File: config.mk
export PLATFORM = asap7
export DESIGN_NAME = trans_sched_ipa
export DESIGN_NICKNAME = d
export VERILOG_FILES = /design/src/rtl/trans_sched_ipa_pkg.sv /design/src/rtl/trans_sched_rr_arb_ipa.sv /design/src/rtl/trans_sched_ipa.sv
export SDC_FILE = /design/constraint.sdc
export NUM_CORES = 1
export LEC_CHECK = 0
export BUFFER_PORTS_ARGS = -buffer_cell BUFx4_ASAP7_75t_R
export CAP_MARGIN = 40
export CORE_UTILIZATION = 40
export CORNER = BC
export DETAILED_ROUTE_END_ITERATION = 8
export MAX_ROUTING_LAYER = M5
export PLACE_DENSITY_LB_ADDON = 0.3
export SLEW_MARGIN = 40
export SYNTH_ARGS = -nofsm -noshare
export SYNTH_HDL_FRONTEND = slang
export SYNTH_SLANG_ARGS = --single-unit
File: constraint.sdc
# times in ps, capacitances in fF
create_clock -name clk_i -period 1655 [get_ports clk_i]
set_clock_uncertainty 15 [all_clocks]
set_input_delay 82.75 -clock clk_i [delete_from_list [all_inputs] [get_ports clk_i]]
set_output_delay 82.75 -clock clk_i [all_outputs]
set_load 2 [all_outputs]
File: src/rtl/trans_sched_ipa_pkg.sv
// Shared types and default widths for the transfer command scheduler.
package trans_sched_ipa_pkg;

  localparam int DEF_NB_CORES     = 4;
  localparam int DEF_NB_TRANSFERS = 8;
  localparam int DEF_SID_W        = $clog2(DEF_NB_TRANSFERS);
  localparam int DEF_CID_W        = $clog2(DEF_NB_CORES);
  localparam int DEF_MAX_OUTST    = 4;
  localparam int DEF_CNT_W        = $clog2(DEF_MAX_OUTST + 1);

  typedef enum logic [1:0] {
    IDLE,
    ALLOC,
    ISSUE
  } state_t;

  typedef struct packed {
    logic [DEF_CID_W-1:0] cid;
    logic                 ele;
    logic                 ile;
    logic                 ble;
  } cmd_attr_t;

  function automatic int wrap_inc(input int idx, input int n);
    return (idx >= n - 1) ? 0 : idx + 1;
  endfunction

endpackage

File: src/rtl/trans_sched_rr_arb_ipa.sv
// Combinational round-robin picker with an optional high-priority class;
// both classes scan from the same pointer.
module trans_sched_rr_arb_ipa
  import trans_sched_ipa_pkg::*;
#(
  parameter int NB_CORES = DEF_NB_CORES,
  parameter int CID_W    = DEF_CID_W
) (
  input  logic [NB_CORES-1:0] elig,
  input  logic [NB_CORES-1:0] prio,
  input  logic [CID_W-1:0]    ptr,
  output logic [CID_W-1:0]    winner,
  output logic                valid
);

  logic             hi_found;
  logic             lo_found;
  logic [CID_W-1:0] hi_idx;
  logic [CID_W-1:0] lo_idx;
  int               idx;

  always_comb begin
    hi_found = 1'b0;
    lo_found = 1'b0;
    hi_idx   = '0;
    lo_idx   = '0;
    idx      = 0;
    for (int i = 0; i < NB_CORES; i++) begin
      idx = int'(ptr) + i;
      if (idx >= NB_CORES) idx = idx - NB_CORES;
      if (elig[idx] && prio[idx] && !hi_found) begin
        hi_found = 1'b1;
        hi_idx   = CID_W'(idx);
      end
      if (elig[idx] && !lo_found) begin
        lo_found = 1'b1;
        lo_idx   = CID_W'(idx);
      end
    end
    winner = hi_found ? hi_idx : lo_idx;
    valid  = lo_found;
  end

endmodule

File: src/rtl/trans_sched_ipa.sv
// Round-robin command scheduler: picks a core, fetches a SID, issues the command
// and tracks per-core in-flight counts. Define TRANS_SCHED_PRIO_EN for core_prio_i.
module trans_sched_ipa
  import trans_sched_ipa_pkg::*;
#(
  parameter int NB_CORES        = DEF_NB_CORES,
  parameter int NB_TRANSFERS    = DEF_NB_TRANSFERS,
  parameter int TRANS_SID_WIDTH = DEF_SID_W,
  parameter int TRANS_CID_WIDTH = DEF_CID_W,
  parameter int MAX_OUTST       = DEF_MAX_OUTST,
  parameter int CNT_WIDTH       = DEF_CNT_W
) (
  input  logic                                      clk_i,
  input  logic                                      rst_i,
  input  logic [NB_CORES-1:0]                       core_req_i,
  input  logic [NB_CORES-1:0]                       core_ele_i,
  input  logic [NB_CORES-1:0]                       core_ile_i,
  input  logic [NB_CORES-1:0]                       core_ble_i,
`ifdef TRANS_SCHED_PRIO_EN
  input  logic [NB_CORES-1:0]                       core_prio_i,
`endif
  output logic [NB_CORES-1:0]                       core_gnt_o,
  output logic [NB_CORES-1:0][TRANS_SID_WIDTH-1:0]  core_sid_o,
  output logic                                      alloc_req_o,
  input  logic                                      alloc_gnt_i,
  input  logic [TRANS_SID_WIDTH-1:0]                alloc_sid_i,
  output logic                                      cmd_req_o,
  input  logic                                      cmd_gnt_i,
  output logic [TRANS_SID_WIDTH-1:0]                cmd_sid_o,
  output logic [TRANS_CID_WIDTH-1:0]                cmd_cid_o,
  output logic                                      cmd_ele_o,
  output logic                                      cmd_ile_o,
  output logic                                      cmd_ble_o,
  input  logic [NB_TRANSFERS-1:0]                   term_sig_i,
  output logic [NB_CORES-1:0][CNT_WIDTH-1:0]        outst_cnt_o,
  output logic                                      busy_o
);

  localparam int DEC_W = $clog2(NB_TRANSFERS + 1);
  localparam int RAW_W = CNT_WIDTH + DEC_W + 2;

  state_t                                    state, state_nxt;
  logic [TRANS_CID_WIDTH-1:0]                rr_ptr;
  cmd_attr_t                                 attr_p0;
  logic [TRANS_SID_WIDTH-1:0]                sid_p1;
  logic [NB_TRANSFERS-1:0]                   owner_vld;
  logic [NB_TRANSFERS-1:0][TRANS_CID_WIDTH-1:0] owner_cid;
  logic [NB_CORES-1:0][CNT_WIDTH-1:0]        cnt;
  logic [NB_CORES-1:0]                       elig;
  logic [NB_CORES-1:0]                       prio;
  logic [TRANS_CID_WIDTH-1:0]                arb_winner;
  logic                                      arb_valid;
  logic                                      issue_fire;
  logic [NB_TRANSFERS-1:0]                   set_mask;
  logic [NB_TRANSFERS-1:0]                   term_hit;
  logic [NB_CORES-1:0][DEC_W-1:0]            dec;
  logic signed [RAW_W-1:0]                   cnt_raw [NB_CORES];
  logic [NB_CORES-1:0]                       cnt_err;

  function automatic logic [CNT_WIDTH-1:0] sat_cnt(input logic signed [RAW_W-1:0] raw);
    if (raw < 0) return '0;
    if (raw > RAW_W'(MAX_OUTST)) return CNT_WIDTH'(MAX_OUTST);
    return CNT_WIDTH'(raw);
  endfunction

`ifdef TRANS_SCHED_PRIO_EN
  assign prio = core_prio_i;
`else
  assign prio = '0;
`endif

  always_comb begin
    for (int c = 0; c < NB_CORES; c++)
      elig[c] = core_req_i[c] && (cnt[c] < CNT_WIDTH'(MAX_OUTST));
  end

  trans_sched_rr_arb_ipa #(
    .NB_CORES (NB_CORES),
    .CID_W    (TRANS_CID_WIDTH)
  ) u_arb (
    .elig   (elig),
    .prio   (prio),
    .ptr    (rr_ptr),
    .winner (arb_winner),
    .valid  (arb_valid)
  );

  always_comb begin
    state_nxt   = state;
    alloc_req_o = 1'b0;
    cmd_req_o   = 1'b0;
    issue_fire  = 1'b0;
    case (state)
      IDLE:  if (arb_valid) state_nxt = ALLOC;
      ALLOC: begin
        alloc_req_o = 1'b1;
        if (alloc_gnt_i) state_nxt = ISSUE;
      end
      ISSUE: begin
        cmd_req_o = 1'b1;
        if (cmd_gnt_i) begin
          issue_fire = 1'b1;
          state_nxt  = IDLE;
        end
      end
      default: state_nxt = IDLE;
    endcase
  end

  // A SID being written this cycle ignores its own term pulse (the write wins).
  always_comb begin
    for (int s = 0; s < NB_TRANSFERS; s++) begin
      set_mask[s] = issue_fire && (sid_p1 == TRANS_SID_WIDTH'(s));
      term_hit[s] = term_sig_i[s] && owner_vld[s] && !set_mask[s];
    end
    for (int c = 0; c < NB_CORES; c++) dec[c] = '0;
    for (int s = 0; s < NB_TRANSFERS; s++)
      if (term_hit[s]) dec[owner_cid[s]] = dec[owner_cid[s]] + DEC_W'(1);
    for (int c = 0; c < NB_CORES; c++) begin
      cnt_raw[c] = RAW_W'(cnt[c])
                 + RAW_W'(issue_fire && (attr_p0.cid == TRANS_CID_WIDTH'(c)))
                 - RAW_W'(dec[c]);
      cnt_err[c] = (cnt_raw[c] < 0) || (cnt_raw[c] > RAW_W'(MAX_OUTST));
    end
  end

  always_ff @(posedge clk_i) begin
    if (rst_i) begin
      state     <= IDLE;
      rr_ptr    <= '0;
      owner_vld <= '0;
      cnt       <= '0;
    end else begin
      state     <= state_nxt;
      owner_vld <= (owner_vld & ~term_hit) | set_mask;
      if (issue_fire)
        rr_ptr <= TRANS_CID_WIDTH'(wrap_inc(int'(attr_p0.cid), NB_CORES));
      for (int c = 0; c < NB_CORES; c++) cnt[c] <= sat_cnt(cnt_raw[c]);
    end
  end

  // Stage 0: winner attributes latched in IDLE; stage 1: SID latched in ALLOC.
  always_ff @(posedge clk_i) begin
    if (state == IDLE && arb_valid)
      attr_p0 <= '{cid: arb_winner, ele: core_ele_i[arb_winner],
                   ile: core_ile_i[arb_winner], ble: core_ble_i[arb_winner]};
    if (alloc_req_o && alloc_gnt_i) sid_p1 <= alloc_sid_i;
    if (issue_fire) owner_cid[sid_p1] <= attr_p0.cid;
  end

  assign cmd_sid_o = cmd_req_o ? sid_p1 : '0;
  assign cmd_cid_o = cmd_req_o ? attr_p0.cid : '0;
  assign cmd_ele_o = cmd_req_o && attr_p0.ele;
  assign cmd_ile_o = cmd_req_o && attr_p0.ile;
  assign cmd_ble_o = cmd_req_o && attr_p0.ble;

  always_comb begin
    for (int c = 0; c < NB_CORES; c++) begin
      core_gnt_o[c] = issue_fire && (attr_p0.cid == TRANS_CID_WIDTH'(c));
      core_sid_o[c] = core_gnt_o[c] ? sid_p1 : '0;
    end
  end

  assign outst_cnt_o = cnt;
  assign busy_o      = (state != IDLE) || (|cnt);

  a_cnt_range: assert property (@(posedge clk_i) disable iff (rst_i) cnt_err == '0);

  for (genvar c = 0; c < NB_CORES; c++) begin : g_hold
    a_req_hold: assert property (@(posedge clk_i) disable iff (rst_i)
      (core_req_i[c] && !core_gnt_o[c]) |=> core_req_i[c]);
  end

endmodule

==> flow_summary.toml, run 1 <==
[setup_path]
start_kind = "flop"
cp-end-kind = "flop"
required_ps = 1675
critical_path_peak_fanout = 11
cpPeakStageDelay_ps = 66
cp_slowest_cell = "DFFHQNx1"
cp_cell_sequence = "NAND2x1 -> OR5x1 -> AND4x2 -> AOI21x1 -> OR5x1 -> AND3x1 -> OR3x1 -> XNOR2x1 -> AO21x1 -> OR4x1 -> AO32x1 -> AO221x1 -> OA31x2 -> AND3x1 -> OR5x1 -> AO31x2 -> AOI22x1 -> NAND2x2 -> AND3x1 -> OR5x1 -> FAx1 -> INVx1 -> FAx1 -> AND5x1"
arrival_ps = 800
critPathTopFamily = "simple AND/OR/NAND/NOR gates"
path_common_cell = "OR5x1"
path_buf_inv = 1
crit_type = "flop to flop"

[die]
die-area_sq_um = 285.5
die_height_um = 16.90
ios = 70
core-area_sq_um = 216.5
chipWidth_um = 16.90
start_util_pct = 41.00
rows = 54

[place]
place_congestion = 0.6693
pre_cts_ws_ps = 860.4
hpwl_mm = 1.683
port_buffers = 69

[timing]
hold_viol = 0
relSlewSlack_pct = 71.55
fin_crit_sh_pct = 47.12
max_slew.worst_pin.slew_ps = 91.05
finalSetupViolations = 0
fin_setup_tns_ps = 0
fmax_mhz = 1282
setup_ws_ps = 875.2
rsz0062_at_grt = "false"
report.final.slew_viol_count = 0
period_minus_slack_ps = 779.8

[cts]
clock_path_buffers = 2
cts.htree.levels = 2
cts_hold_buf = 0
numCtsBuffers = 5
clock_latency_ps = 45
cts_sinks = 48
ctsResizeCount = 0
clk_pin_slew_ps = 22
tritoncts = "done"
cts_setup_buffers = 0
cts_root_buf = "BUFx4"

[power]
p_sw_share_pct = 45.21
power_switching_mw = 0.1182
power.share.clock_pct = 9.6
internal_power_mw = 0.1432
cellPowerDensity_nw_per_um2 = 2708
power.leakage_nw = 68.46
pwr-share-comb_pct = 56.2
seqPwrFrac_pct = 34.2
ir_drop_uv = 717.4

[layout]
num-fill-cells = 1185
nets = 870
fin_util_pct = 44.61
final_layout_size_suffix_gt1_share_pct = 37.68
syn_to_final_growth_pct = 8.802
num_antenna_cells = 0

[routing]
final_antenna_net_count = 0
vias_per_cell = 7.850
drc = 0
wire_per_inst_um = 2.213
dr_total_vias = 7348
routed_wl_mm = 2.071
drt_iter0_drc = 200
first_pass_iters = 4

[worst_hold_path]
worst_hold_path_type = "flop to flop"

[synth]
synthesis.nets = 832
synthTopCellsByCount = "AND2x2 (83), NAND2x1 (81), INVx1 (74)"
synth_cell_types = 46
yosysTopAreaCell = "DFFHQNx1"
synth_top_area_share_pct = 15.77
synth_cells = 789
ys_top_cells_by_area = "DFFHQNx1 (16%), AND2x2 (8.2%), NAND2x1 (8.0%)"
synth_area_per_cell_sq_um = 0.1125
yosysMostFrequentCell = "AND2x2"
yosys_warnings = 1
synth-seq-cells = 48
netlist_area_sq_um = 88.78
synth_seq_area_share_pct = 15.77
async_flop_share_pct = 0
synth_ff_type = "DFFHQNx1"

[run_status]
outcome = "completed"

[run]
cap_violations = 0

[grt]
grt_pass1_wl_mm = 3.294
grt_pass1_vias = 6495
grt_max_degree = 18
gr-total-overflow = 0
track_usage_pct = 11.34
through the flow:
step           area (sq um)  total power, mW  hold WS [ps]  std cells
2_1_floorplan         88.78           0.2213         30.51        789
3_3_place_gp          95.81           0.2368         31.37        928
3_5_place_dp          95.81           0.2369         31.17        928
4_1_cts               96.59           0.2613         31.86        936
5_1_grt               96.59           0.2703         33.13        936
6_report              96.59           0.2615         31.86        936
worst register-to-register path, delay by kind of cell, from the launching register on:
kind                       cells  stage delay, ps
and+or+nand+nor               13             398
adders and majority gates      2              69
buffers and inverters          1              12
AOI/OAI and AO/OA              7             180
DFF                            1              66
xor gates and xnor gates       1              30
cell families after synthesis:
family | after synthesis | share of synthesized area (%)
AND/OR/NAND/NOR | 366 | 38.58
AO/OA/AOI/OAI | 227 | 31.45
buffers and inverters | 113 | 7.275
flip-flops | 48 | 15.77
XOR/XNOR | 23 | 4.171
adder cells (fa/ha/maj) | 12 | 2.759
cell usage in the layout (no fill, tap or decap), types with 16 or more instances in the layout:
master	instances
XNOR2x2	19
OR3x1	16
NAND2x1	81
OA211x2	22
AND4x1	22
AND3x1	56
DFFHQNx1	48
AND2x2	83
INVx1	74
NOR2x1	47
BUFx4	74
OR4x1	16
AO21x1	58
OA21x2	59
sequential cells by signal, summed over array words and instances, names as in the netlist:
signal / flops
attr_p0: 5
state: 2
rr_ptr: 2
sid_p1: 3
owner_cid: 16
outst_cnt_o: 12
owner_vld: 8
power groups by stage:
stage          registers (mW)  logic (mW)  clock network [mW]
2_1_floorplan          0.0728       0.148                   0
5_1_grt                0.0909       0.153              0.0268
3_3_place_gp           0.0911       0.146                   0
4_1_cts                0.0893       0.146              0.0257
3_5_place_dp           0.0912       0.146                   0
6_report               0.0894       0.147              0.0252
cell type report:
type | count | area [sq um] | share of cell area (%)
multi-input cells | 628 | 68.32 | 70.73
flip-flops and latches | 48 | 14.00 | 14.49
repair buffers | 69 | 7.042 | 7.291
inverters | 75 | 3.295 | 3.411
well taps | 108 | 3.149 | 3.260
clock buffers | 5 | 0.5103 | 0.5283
clock inverters | 3 | 0.2770 | 0.2868
final timing paths:
path | endpoint | cells after the start | start | slack, ps
setup / recovery | outst_cnt_o[6] | 24 | state[0] | 875
hold / removal | attr_p0[1] | 2 | attr_p0[1] | 32
setup reg to reg | outst_cnt_o[6] | 24 | state[0] | 875
hold reg to reg | attr_p0[1] | 2 | attr_p0[1] | 32
per-layer routing:
layer	vias to the layer above	track usage (%)	wire [um]
M1	2879	-	-
M2	3990	21.55	875
M3	426	17.36	998
M4	53	1.835	156
M5	0	1.443	41
M6	0	-	0
M7	-	-	0
Power figures use the tool's default switching activity.
==> run 2, diff against run 1 <==
==> constraint.sdc (replaced) <==
# times in ps, capacitances in fF
create_clock -name clk_i -period 690 [get_ports clk_i]
set_clock_uncertainty 15 [all_clocks]
set_input_delay 34.5 -clock clk_i [delete_from_list [all_inputs] [get_ports clk_i]]
set_output_delay 34.5 -clock clk_i [all_outputs]
set_load 2 [all_outputs]
==> run 2 against run 1 <==
The flow now finishes with violations (negative setup slack). Clock power up 140%. Combinational power rose to 3.1 times the previous value. Maximum frequency up 11%.
==> flow_summary.toml, run 2 (same netlist as run 1, synthesis figures left out) <==
[setup_path]
path_common_cell = "BUFx3"
critPathTopFamily = "simple AND/OR/NAND/NOR gates"
start_kind = "flop"
cpPeakStageDelay_ps = 43
critical_path_peak_fanout = 8
path_buf_inv = 6
worstReg2RegEnd = "outst_cnt_o[7]"
cp-end-kind = "flop"
crit_type = "flop to flop"
arrival_ps = 722
timing.rr.start = "sid_p1[2]"
reg2reg_depth = 29
reg2reg_slack_ps = -11
cp_slowest_cell = "DFFHQNx1"
required_ps = 712

[die]
rows = 54
die-area_sq_um = 285.5
core-area_sq_um = 216.5
ios = 70
chipWidth_um = 16.90
die_height_um = 16.90
start_util_pct = 41.00

[layout]
nets = 1009
num_antenna_cells = 0
multi_input_area_sq_um = 68.96
final_layout_size_suffix_gt1_share_pct = 47.47
num-fill-cells = 1170
top_register = "owner_cid"
fin_util_pct = 50.56
design_area_sq_um = 109.5
seqCellArea_sq_um = 14.01
layout_commonest_cell = "BUFx3"
largest_reg_flops = 16
final_cell_mix = "BUFx3 (122), AND2x2 (82), NAND2x1 (80)"
instances_no_fill = 1075
syn_to_final_growth_pct = 23.30

[cts]
cts_sinks = 48
clock_latency_ps = 45
cts.htree.levels = 2
clk_pin_slew_ps = 22
tritoncts = "done"
cts_root_buf = "BUFx4"
numCtsBuffers = 5
clock_path_buffers = 2

[grt]
gr-total-overflow = 0
grt_max_degree = 18
track_usage_pct = 11.84
grt_pass1_wl_mm = 3.441
grt_pass1_vias = 7118

[run_status]
violations = "negative setup slack"
outcome = "finished, violations left"

[routing]
final_antenna_net_count = 0
routed-wl-m3_mm = 1.053
vias_per_cell = 7.250
first_pass_iters = 4
wire_per_inst_um = 1.997
dr_total_vias = 7794
routed_wl_mm = 2.147
drt_iter0_drc = 166
wl_m2_um = 901
wl_m4_um = 149
drc = 0

[timing]
max_slew.worst_pin.slew_ps = 90.85
report.final.slew_viol_count = 0
hold_viol = 0
fmax_mhz = 1427
setup_ws_ps = -10.56
hold_slack_ps = 1.476
fin_crit_sh_pct = 101.5
rsz0062_at_grt = "true"
relSlewSlack_pct = 71.61
fin_setup_tns_ps = -83.50
finalSetupViolations = 12
period_minus_slack_ps = 700.6

[run]
cap_violations = 0

[worst_hold_path]
worst_hold_path_type = "primary input to flop"
hold_depth = 3
holdPathEnd = "owner_vld[1]"
min-delay-start = "term_sig_i[1]"

[place]
dp.cells = 1040
port_buffers = 69
pre_cts_ws_ps = -18.18
hpwl_mm = 1.765
place_congestion = 0.6492
place_area_sq_um = 106.0

[power]
cellPowerDensity_nw_per_um2 = 6516
power.total_mw = 0.7133
power.leakage_nw = 84.97
ir_drop_uv = 1869
## run 2: cell count changes in the layout (fill, tap and decap cells not counted), moves of 2 or more
cell	before	now
BUFx6f	0	4
BUFx2	0	13
BUFx3	0	122
AND5x1	11	9
AND5x2	1	3
## run 2: area by class of cell
cell class / instances / area share [%]
repair buffers: 208 / 17.58
clock buffers: 6 / 0.5727
well taps: 108 / 2.877
multi-input cells: 628 / 63.00
inverters: 75 / 3.010
clock inverters: 2 / 0.1598
flip-flops and latches: 48 / 12.80
## run 2: metal layers
layer	global-route usage (%)	part of all wire, %
M2	22.29	42
M3	18.56	49
M4	1.421	6.9
M5	1.658	2.0
M6	-	0
M7	-	0
## run 2: worst max path at each step
stage	start	end	slack [ps]	cells after the start
after floorplan	sid_p1[2]	outst_cnt_o[9]	-2	27
after global placement	cmd_gnt_i	outst_cnt_o[9]	-13	27
after detailed placement	cmd_gnt_i	outst_cnt_o[3]	-18	26
after CTS	state[0]	outst_cnt_o[9]	-3	29
after global routing	sid_p1[2]	outst_cnt_o[9]	-26	29
final	sid_p1[2]	outst_cnt_o[7]	-11	29
## run 2: power breakdown
part / total, mW / internal [mW] / switching, mW
Combinational: 0.455 / 0.240 / 0.215
Clock: 0.0606 / 0.0230 / 0.0376
Sequential: 0.198 / 0.152 / 0.0461
## run 2: what timing repair did
item / CTS / global route
gates resized for setup: 5 / 2
setup endpoints to repair: 12 / 12
setup buffers: 10 / 4
pin swaps: 37 / 33
hold buffers: 13 / 0
endpoints found under the hold margin: 14 / 0
## run 2: worst reg2reg max path: cells and delay by family, from the launching register on
family	cells	stage delay [ps]
flip-flops	1	43
AO/OA/AOI/OAI	10	198
XOR/XNOR	1	29
buffers and inverters	6	106
AND/OR/NAND/NOR	10	249
adder cells (fa/ha/maj)	2	51
==> run 3, diff against run 2 <==
--- a/config.mk
+++ b/config.mk
@@ -10,6 +10,7 @@
 export CORE_UTILIZATION = 40
 export CORNER = BC
 export DETAILED_ROUTE_END_ITERATION = 8
+export GPL_TIMING_DRIVEN = 0
 export MAX_ROUTING_LAYER = M5
 export PLACE_DENSITY_LB_ADDON = 0.3
 export SLEW_MARGIN = 40
==> run 3 against run 2 <==
The flow still finishes with violations (negative setup slack). First-iteration DRC count increased by 15%. Global-route usage decreased by 0.46 points. Sequential cell count unchanged. Largest power group unchanged. Highest routed layer unchanged.
==> flow_summary.toml, run 3 (same netlist as run 1, synthesis figures left out) <==
[run_status]
outcome = "finished, violations left"
violations = "negative setup slack"

[grt]
grt_pass1_wl_mm = 3.312
track_usage_pct = 11.38
grt_pass1_vias = 6751
grt_max_degree = 14
gr-total-overflow = 0

[power]
cellPowerDensity_nw_per_um2 = 6629
power_switching_mw = 0.2945
p_sw_share_pct = 41.97
ir_drop_uv = 1727
seqPwrFrac_pct = 24.7
power.share.clock_pct = 8.9
power.leakage_nw = 78.42
pwr-share-comb_pct = 66.4
power.total_mw = 0.7017
internal_power_mw = 0.4072

[die]
start_util_pct = 41.00
die_height_um = 16.90
rows = 54
chipWidth_um = 16.90
die-area_sq_um = 285.5
core-area_sq_um = 216.5
ios = 70

[layout]
syn_to_final_growth_pct = 19.25
largest_reg_flops = 16
final_layout_size_suffix_gt1_share_pct = 46.40
multi_input_area_sq_um = 69.77
nets = 959
final_cell_mix = "AND2x2 (82), NAND2x1 (78), INVx1 (73)"
seqCellArea_sq_um = 14.01
num-fill-cells = 1149
num_antenna_cells = 0
layout_commonest_cell = "AND2x2"
top_register = "owner_cid"

[worst_hold_path]
worst_hold_path_type = "primary input to flop"

[place]
port_buffers = 66
hpwl_mm = 1.669
pre_cts_ws_ps = -46.17
place_congestion = 0.6602

[cts]
numCtsBuffers = 5
tritoncts = "done"
clock_path_buffers = 2
cts.htree.levels = 2
cts_sinks = 48
clock_latency_ps = 43
cts_root_buf = "BUFx4"
clk_pin_slew_ps = 20

[timing]
fin_crit_sh_pct = 104.4
report.final.slew_viol_count = 0
relSlewSlack_pct = 78.31
hold_viol = 0
max_slew.worst_pin.slew_ps = 69.40
period_minus_slack_ps = 720.7
finalSetupViolations = 12
fmax_mhz = 1388
rsz0062_at_grt = "true"
setup_ws_ps = -30.69

[setup_path]
cp_slowest_cell = "DFFHQNx2"
cpPeakStageDelay_ps = 48
critical_path_peak_fanout = 7
required_ps = 711
crit_type = "flop to flop"
critPathTopFamily = "simple AND/OR/NAND/NOR gates"
cp-end-kind = "flop"
reg2reg_slack_ps = -31
arrival_ps = 742
start_kind = "flop"
path_buf_inv = 7

[routing]
wire_per_inst_um = 2.060
drt_iter0_drc = 191
drc = 0
routed_wl_mm = 2.109
final_antenna_net_count = 0
vias_per_cell = 7.573
dr_total_vias = 7755
first_pass_iters = 4

[run]
cap_violations = 0
==> run 3: cell count changes in the layout (fill, tap and decap cells not counted), sizes merged <==
cell	change
BUF	-49
INV	-2
==> run 3: metrics by stage <==
step | TNS, ps | instance area, sq um | cells | util, % | hold WS (ps)
2_1_floorplan | -2.428 | 88.92 | 789 | - | 27.32
3_3_place_gp | -466.4 | 98.81 | 963 | 45.64 | 31.38
3_5_place_dp | -434.6 | 98.81 | 963 | 45.64 | 31.29
4_1_cts | -183.1 | 104.1 | 1012 | 48.08 | 0.4320
5_1_grt | -504.1 | 105.9 | 1024 | 48.90 | 0.01048
6_report | -324.9 | 105.9 | 1024 | 48.90 | 1.063
==> run 3: final timing paths <==
kind / from / endpoint / cells after the start
max: state[1] / outst_cnt_o[0] / 29
max reg2reg: state[1] / outst_cnt_o[0] / 29
min: alloc_sid_i[1] / sid_p1[1] / 3
min reg2reg: attr_p0[2] / attr_p0[2] / 2
==> run 3: worst min-delay path: cells and delay by family <==
kind                   cells  cell delay [ps]
AOI/OAI and AO/OA          1               12
and+or+nand+nor            1               11
buffers and inverters      1               15
==> run 3: power by group through the flow <==
stage | combinational [mW] | sequential [mW] | clock (mW)
2_1_floorplan | 0.357 | 0.175 | 0
3_3_place_gp | 0.415 | 0.178 | 0
5_1_grt | 0.485 | 0.175 | 0.0658
3_5_place_dp | 0.415 | 0.178 | 0
6_report | 0.466 | 0.173 | 0.0624
4_1_cts | 0.453 | 0.173 | 0.0628
==> run 3: what timing repair did <==
item / CTS / global route
endpoints found under the setup margin: 12 / 12
gates cloned: 1 / 0
pin swaps: 46 / 33
hold buffers: 8 / 0
resized for setup: 18 / 8
setup buffers: 33 / 13
hold endpoints to repair: 9 / 0
==> run 3: cell type report <==
type / count / share of cell area [%]
flip-flops and latches: 48 / 13.24
multi-input cells: 628 / 65.90
repair buffers: 121 / 11.06
inverters: 75 / 3.140
plain buffers: 37 / 2.920
well taps: 108 / 2.975
clock buffers: 7 / 0.7712
==> run 3: per-layer routing <==
metal	global-route usage [%]	routed length, um	up-vias
M7	-	0	-
M5	1.400	39	0
M3	17.21	1007	420
M6	-	0	0
M4	1.449	161	57
M1	-	-	3055
M2	22.29	901	4223
